File: src/rtl/truth_sweep_pkg.sv
// Shared types and helpers for the truth-table sweep controller.
package truth_sweep_pkg;

  typedef enum logic [1:0] {
    IDLE = 2'd0,
    EVAL = 2'd1,
    DONE = 2'd2
  } sweep_state_t;

  // Truth-table width for an n-input function.
  function automatic int unsigned tbl_w(input int unsigned n);
    return 32'd1 << n;
  endfunction

endpackage

File: src/rtl/truth_sweep_ctrl.sv
// Walks vec through all 2^N input combinations of an external combinational
// function, captures its output into a truth table, counts the ones and
// flags a difference against an expected table latched at start.
module truth_sweep_ctrl
  import truth_sweep_pkg::*;
#(
  parameter int unsigned N = 4,
  localparam int unsigned W = tbl_w(N)
) (
  input  logic         clk,
  input  logic         rst_n,
  input  logic         start,
  input  logic         hold,
  input  logic [W-1:0] expected,
  output logic [N-1:0] vec,
  input  logic         s,
  output logic [W-1:0] table_q,
  output logic [N:0]   ones,
  output logic         busy,
  output logic         done,
  output logic         mismatch
);

  sweep_state_t state, state_nx;

  logic [N-1:0] idx;
  logic [W-1:0] exp_q;
  logic [W-1:0] table_nx;
  logic         last;

  // The last index is detected before incrementing, so idx never wraps and
  // vec keeps showing 2^N-1 after the sweep ends.
  assign last = (idx == N'(W - 1));
  assign vec  = idx;

  // Table as it will look after capturing s at the current index; the final
  // mismatch compare needs the last bit included.
  always_comb begin
    table_nx      = table_q;
    table_nx[idx] = s;
  end

  // State register.
  always_ff @(posedge clk) begin
    if (!rst_n) begin
      state <= IDLE;
    end else begin
      state <= state_nx;
    end
  end

  // Next-state and status outputs.
  always_comb begin
    state_nx = state;
    busy     = 1'b0;
    done     = 1'b0;
    case (state)
      IDLE: begin
        if (start) begin
          state_nx = EVAL;
        end
      end
      EVAL: begin
        busy = 1'b1;
        if (!hold && last) begin
          state_nx = DONE;
        end
      end
      DONE: begin
        done     = 1'b1;
        state_nx = IDLE;
      end
      default: state_nx = IDLE;
    endcase
  end

  // Index counter, table capture, ones accumulator and mismatch flag.
  always_ff @(posedge clk) begin
    if (!rst_n) begin
      idx      <= '0;
      table_q  <= '0;
      ones     <= '0;
      mismatch <= 1'b0;
      exp_q    <= '0;
    end else begin
      case (state)
        IDLE: begin
          if (start) begin
            idx      <= '0;
            table_q  <= '0;
            ones     <= '0;
            mismatch <= 1'b0;
            exp_q    <= expected;
          end
        end
        EVAL: begin
          if (!hold) begin
            table_q <= table_nx;
            ones    <= ones + {{N{1'b0}}, s};
            if (last) begin
              mismatch <= (table_nx != exp_q);
            end else begin
              idx <= idx + 1'b1;
            end
          end
        end
        default: ;
      endcase
    end
  end

endmodule

File: config.mk
export PLATFORM = asap7
export DESIGN_NAME = truth_sweep_ctrl
export DESIGN_NICKNAME = d
export VERILOG_FILES = /design/src/rtl/truth_sweep_pkg.sv /design/src/rtl/truth_sweep_ctrl.sv
export SDC_FILE = /design/constraint.sdc
export NUM_CORES = 1
export LEC_CHECK = 0
export BUFFER_PORTS_ARGS = -buffer_cell BUFx4_ASAP7_75t_R
export CAP_MARGIN = 20
export CORE_ASPECT_RATIO = 1.25
export CORE_UTILIZATION = 55
export CORNER = WC
export CTS_BUF_LIST = BUFx8_ASAP7_75t_R
export CTS_CLUSTER_DIAMETER = 40
export CTS_CLUSTER_SIZE = 20
export DETAILED_ROUTE_END_ITERATION = 8
export PLACE_DENSITY = 0.79
export SETUP_SLACK_MARGIN = 50.0
export SLEW_MARGIN = 20
export SYNTH_ARGS = -nofsm -noshare
export SYNTH_HDL_FRONTEND = slang
export SYNTH_SLANG_ARGS = --single-unit
File: constraint.sdc
# times in ps, capacitances in fF
create_clock -name clk -period 1110 [get_ports clk]
set_input_delay 222 -clock clk [delete_from_list [all_inputs] [get_ports clk]]
set_output_delay 222 -clock clk [all_outputs]
set_load 0.5 [all_outputs]
==> results_dict.tcl, run 1 <==
set metrics [dict create \
    netlist_area_sq_um 39.5 \
    cp.required_ps 1176 \
    p_seq_share_pct 50.5 \
    hpwl_um 574 \
    worstReg2RegEnd "mismatch" \
    crit_path_max_fanout 18 \
    worstReg2RegStart "vec[0]" \
    final-instance-count-excl-fill 411 \
    die_area_sq_um 110 \
    cts_hold_buf 0 \
    max_freq_mhz 1600 \
    vias_per_cell 7.30 \
    hold_path_depth 2 \
    cpMaxStageDelayCell "DFFHQNx1" \
    die_height_um 11.5 \
    period_minus_slack_ps 626 \
    cp_cell_sequence "NOR2x1 -> AND2x2 -> AO32x1 -> OR5x1 -> OR4x1 -> OR5x1 -> AO32x1" \
    cts_max_level 2 \
    synth.area.top_cells "DFFHQNx1, AO32x1, BUFx2" \
    max_slew_margin_pct 24.2 \
    grt_pass1_vias 2773 \
    wl_m3_um 390 \
    core_area_sq_um 68.9 \
    synthDistinctLibCells 33 \
    m2_length_um 283 \
    synthToLayoutAreaGrowth_pct 11.8 \
    critPathCaptureType "flop" \
    ff2ff_path_depth 7 \
    rsz0062_at_grt "false" \
    ys_seq_area_share_pct 32.5 \
    yosysTopAreaCell "DFFHQNx1" \
    first_iter_violations 90 \
    cts_resized 0 \
    p_per_area_mw_per_mm2 1830 \
    synthArstFlopShare_pct 0 \
    cts_buffer_depth 2 \
    initial_core_util_pct 57.3 \
    antenna_left 0 \
    syn-num-nets 346 \
    hold_path_class "flop to flop" \
    p_sw_share_pct 25.4 \
    slew_violations 0 \
    synth_seq_cells 44 \
    syn_avg_cell_area_sq_um 0.121 \
    drt-total-wl_um 797 \
    netlist.area_leader.share_pct 32.5 \
    grt_overflow_total 0 \
    pre_cts_slack_ps 457 \
    netSwitchingPower_uw 20.6 \
    drv_cap 0 \
    critPathKind "flop to flop" \
    status "complete, no violations" \
    post-synth-top-count-cell "DFFHQNx1" \
    p_int_uw 59.7 \
    postPlaceCellArea_sq_um 42.9 \
    fin_nets 364 \
    fin_ws_ps 484 \
    cts_setup_buffers 0 \
    fp.dieW_um 9.58 \
    antenna_cells 0 \
    io_buffers 48 \
    setup_viol 0 \
    combPwrFrac_pct 18.8 \
    cts_buffers 5 \
    drc 0 \
    grt_pass1_wl_um 1270 \
    synth_flop_cell "DFFHQNx1" \
    num_rows 34 \
    fin_crit_sh_pct 56.4 \
    syn-instance-count 325 \
    vias 3001 \
    ir_drop_mv 0.718 \
    whs_ps 99.2 \
    cts_sinks 44 \
    final_cell_area_sq_um 44.1 \
    pwr-share-clk_pct 30.7 \
    gp_congestion 0.551 \
    pin_count 49 \
    wl_m4_um 86 \
    cp.buffers_inverters 0 \
    finalPower_uw 80.9 \
    fin_util_pct 64.1 \
    critPathArrivalTime_ps 692 \
    setup-tns-final_ps 0 \
    worstSkewPairLatency_ps 68 \
    cts_root_buffer "BUFx8" \
    detail_route.wl_per_cell_um 1.94 \
    critPathTopFamily "simple AND/OR/NAND/NOR gates" \
    slowest_delay_ps 178 \
    layout-drive-gt1-share_pct 37.6 \
    synth_commonest_cells "DFFHQNx1, INVx1, BUFx2" \
    rrSetupSlack_ps 484 \
    fin_skew_ps 2.94 \
    min_from "table_q[0]" \
    cts_tree "done" \
    path_clk_slew_ps 25 \
    grt_usage_pct 8.86 \
    dpl.cell_count 402 \
    yosys_warnings 1 \
    whs_endpoint "table_q[0]" \
    grt_max_degree 44 \
    hold_viol 0 \
    dr.pass1.iters 4 \
    start_kind "flop" \
    worst_slew_pin_slew_ps 243 \
    p_leak_nw 616 \
]
layer usage:
layer / up-vias / track usage (%) / part of all wire, %
M2: 1573 / 19.9 / 36
M1: 1154 / - / -
M3: 233 / 17.1 / 49
M6: 0 / 0 / 0
M4: 41 / 2.60 / 11
M7: - / 0 / 0
M5: 0 / 3.71 / 4.6
sequential cells by signal, summed over array words and instances (netlist names):
signal	cells
table_q	16
mismatch	1
ones	5
exp_q	16
vec	4
state	2
tightest hold or removal path: stages, from the launching register on:
cell and delay [ps]:
DFFHQNx1 78, OA22x2 32, NOR2x1 11
worst max-delay path by stage:
stage               startpoint        to  slack [ps]  cells past startpoint
floorplan                    s  mismatch         480                      9
global placement             s  mismatch         462                      8
detailed placement           s  mismatch         457                      8
CTS                     vec[1]  mismatch         496                      7
global route            vec[0]  mismatch         475                      7
finish                  vec[0]  mismatch         484                      7
placed cells by master, fill, tap and decap left out, drive strengths merged:
cell type / n
BUF: 56
INV: 46
DFFHQN: 44
NAND2: 24
AO32: 22
AND2: 21
AO21: 18
OA211: 17
AND3: 16
OR4: 11
XNOR2: 10
AND4: 10
NOR2: 9
XOR2: 8
OR3: 6
OA21: 5
NOR3: 3
OAI21: 3
AO22: 3
AND5: 2
OA22: 2
OR5: 2
AOI21: 1
AO33: 1
OA33: 1
AO221: 1
OAI22: 1
kinds of logic after synthesis:
| kind of cell | count (synthesis) | synth area share (%) |
|---|---|---|
| AO/OA/AOI/OAI | 75 | 21.2 |
| XOR/XNOR | 18 | 7.31 |
| buffers and inverters | 84 | 14.3 |
| flip-flops | 44 | 32.5 |
| AND/OR/NAND/NOR | 104 | 24.7 |
layout make-up:
cell class                      count  area [sq um]
Fill cell                         374          24.8
Tap cell                           68          1.98
Multi-Input combinational cell    197          21.0
Inverter                           44          2.06
Timing Repair Buffer               51          5.23
Sequential cell                    44          12.8
Clock buffer                        5         0.875
Clock inverter                      2         0.146
power groups by stage:
stage	Sequential, mW	Combinational, mW	Clock [mW]
after CTS	0.0409	0.0151	0.0250
after global placement	0.0421	0.0149	0
after detailed placement	0.0421	0.0150	0
after floorplan	0.0414	0.0139	0
after global routing	0.0409	0.0158	0.0262
final	0.0408	0.0152	0.0248
Power figures use the tool's default switching activity.
==> run 2: changes to the inputs <==
--- a/config.mk
+++ b/config.mk
@@ -5,6 +5,7 @@
 export SDC_FILE = /design/constraint.sdc
 export NUM_CORES = 1
 export LEC_CHECK = 0
+export ABC_AREA = 1
 export BUFFER_PORTS_ARGS = -buffer_cell BUFx4_ASAP7_75t_R
 export CAP_MARGIN = 20
 export CORE_ASPECT_RATIO = 1.25
@@ -14,7 +15,7 @@
 export CTS_CLUSTER_DIAMETER = 40
 export CTS_CLUSTER_SIZE = 20
 export DETAILED_ROUTE_END_ITERATION = 8
-export PLACE_DENSITY = 0.79
+export PLACE_DENSITY = 0.78
 export SETUP_SLACK_MARGIN = 50.0
 export SLEW_MARGIN = 20
 export SYNTH_ARGS = -nofsm -noshare
==> constraint.sdc (replaced) <==
# times in ps, capacitances in fF
create_clock -name clk -period 610 [get_ports clk]
set_input_delay 122 -clock clk [delete_from_list [all_inputs] [get_ports clk]]
set_output_delay 122 -clock clk [all_outputs]
set_load 0.5 [all_outputs]
==> results_dict.tcl, run 2 <==
set metrics [dict create \
    synth_commonest_cells "INVx1, DFFHQNx1, NAND2x1" \
    drv_cap 0 \
    critPathArrivalTime_ps 537 \
    postPlaceCellArea_sq_um 52.4 \
    dpl.cell_count 501 \
    p_sw_share_pct 29.4 \
    hpwl_um 684 \
    netlist_area_sq_um 48.0 \
    rsz0062_at_grt "false" \
    cts_buffer_depth 2 \
    hold_viol 0 \
    regArea_sq_um 12.8 \
    vias 3390 \
    fin_nets 453 \
    cts_hold_buf 0 \
    grt_pass1_wl_um 1530 \
    fillers 491 \
    status "complete, no violations" \
    setup-tns-final_ps 0 \
    fin_crit_sh_pct 79.9 \
    cp.depth 10 \
    num_rows 38 \
    drt-total-wl_um 933 \
    ys_seq_area_share_pct 26.7 \
    synth_flop_cell "DFFHQNx1" \
    yosys_warnings 1 \
    p_int_uw 106 \
    cts_resized 0 \
    hold_path_depth 2 \
    die_height_um 12.4 \
    setup_viol 0 \
    dr.max_layer_used "M5" \
    synthToLayoutAreaGrowth_pct 11.3 \
    netlist.area_leader.share_pct 26.7 \
    period_minus_slack_ps 488 \
    final_cell_mix "INVx1, BUFx4, DFFHQNx1" \
    cp_cell_sequence "NAND2x2 -> INVx3 -> AOI21x1 -> OAI21x1 -> NAND2x1 -> NAND2x1 -> NOR2x1 -> NAND2x1 -> NOR2x1 -> OAI21x1" \
    ir_drop_mv 1.21 \
    syn_avg_cell_area_sq_um 0.118 \
    grt_overflow_total 0 \
    cts_sinks 44 \
    p_seq_share_pct 48.6 \
    critPathCaptureType "flop" \
    hold_path_class "flop to flop" \
    pin_count 49 \
    initial_core_util_pct 56.3 \
    synth_seq_cells 44 \
    max_freq_mhz 2050 \
    cts_buffers 5 \
    detail_route.wl_per_cell_um 1.84 \
    slowest_delay_ps 145 \
    cpMaxStageDelayCell "DFFHQNx1" \
    critPathKind "flop to flop" \
    wl_m4_um 60 \
    cts_max_level 2 \
    path_clk_slew_ps 26 \
    final_common_cell "INVx1" \
    layout-drive-gt1-share_pct 27.8 \
    grt_pass1_vias 3363 \
    start_kind "flop" \
    multi_input_area_sq_um 28.5 \
    critPathTopFamily "simple AND/OR/NAND/NOR gates" \
    synth.area.top_cells "DFFHQNx1, AOI21x1, OAI21x1" \
    gp_congestion 0.556 \
    core_area_sq_um 85.3 \
    biggestRegsByFlops "exp_q x16, table_q x16, ones x5" \
    p_leak_nw 717 \
    die_area_sq_um 129 \
    crit_path_max_fanout 9 \
    grt_max_degree 42 \
    syn-instance-count 408 \
    cp.required_ps 659 \
    vias_per_cell 6.67 \
    m2_length_um 353 \
    pwr-share-clk_pct 31.0 \
    dr.pass1.iters 3 \
    first_iter_violations 53 \
    worst_slew_pin_slew_ps 229 \
    synthDistinctLibCells 28 \
    antenna_left 0 \
    cts_root_buffer "BUFx8" \
    cp.buffers_inverters 1 \
    final-instance-count-excl-fill 508 \
    drc 0 \
    io_buffers 48 \
    worstSkewPairLatency_ps 70 \
    cts_setup_buffers 0 \
    max_slew_margin_pct 28.5 \
    syn-num-nets 429 \
    slew_violations 0 \
    yosysTopAreaCell "DFFHQNx1" \
    combPwrFrac_pct 20.4 \
    fp.dieW_um 10.4 \
    final_cell_area_sq_um 53.5 \
    grt_usage_pct 9.24 \
    p_per_area_mw_per_mm2 2820 \
    antenna_cells 0 \
    cts_tree "done" \
    cpMostUsedCell "NAND2x1" \
    synthArstFlopShare_pct 0 \
    ff2ff_path_depth 10 \
    fin_skew_ps 4.38 \
    wl_m3_um 487 \
    netSwitchingPower_uw 44.4 \
    post-synth-top-count-cell "INVx1" \
]
[run 2: metal layers]
layer,vias to the layer above,track usage (%)
M1,1364,-
M2,1843,18.9
M3,150,20.4
M4,33,2.61
M5,0,2.80
M6,0,0
M7,-,0
[run 2: worst min-delay path: stages, from the launching register on]
cell and delay [ps]:
DFFHQNx1 81, NAND2x1 16, AND3x1 23
[run 2: stage by stage]
| step | hold WS [ps] | power (mW) | worst slack (ps) | util, % |
|---|---|---|---|---|
| after global routing | 105 | 0.155 | 101 | 62.7 |
| after floorplan | 94.2 | 0.102 | 197 | - |
| after CTS | 100 | 0.151 | 125 | 62.7 |
| after detailed placement | 99.2 | 0.106 | 87.2 | 61.5 |
| final | 99.0 | 0.151 | 122 | 62.7 |
| after global placement | 96.8 | 0.106 | 95.6 | 61.5 |
[run 2: cells by family after synthesis]
| logic type | synth area share, % |
|---|---|
| xor+xnor | 0.334 |
| buf+inv | 13.8 |
| simple gates | 33.0 |
| flops | 26.7 |
| compound gates | 26.1 |
[run 2: layout make-up]
| cell class | count | area share, % |
|---|---|---|
| clock buffer | 5 | 1.64 |
| clock inverter | 2 | 0.273 |
| inverter | 72 | 6.44 |
| multi-input combinational | 255 | 53.4 |
| sequential | 44 | 24.0 |
| tap | 76 | 4.15 |
| timing repair buffer | 54 | 10.1 |
[run 2: final timing paths]
path | to | start | slack, ps
worst max-delay path | mismatch | vec[2] | 122
worst min-delay path | ones[3] | ones[3] | 99
worst max register to register | mismatch | vec[2] | 122
worst min register to register | ones[3] | ones[3] | 99
[run 2: power groups by stage]
stage                     clock network (mW)  registers, mW  logic (mW)
after floorplan                            0         0.0749      0.0276
after global placement                     0         0.0756      0.0304
after detailed placement                   0         0.0756      0.0307
after CTS                             0.0469         0.0733      0.0308
after global routing                  0.0493         0.0735      0.0323
final                                 0.0468         0.0733      0.0308
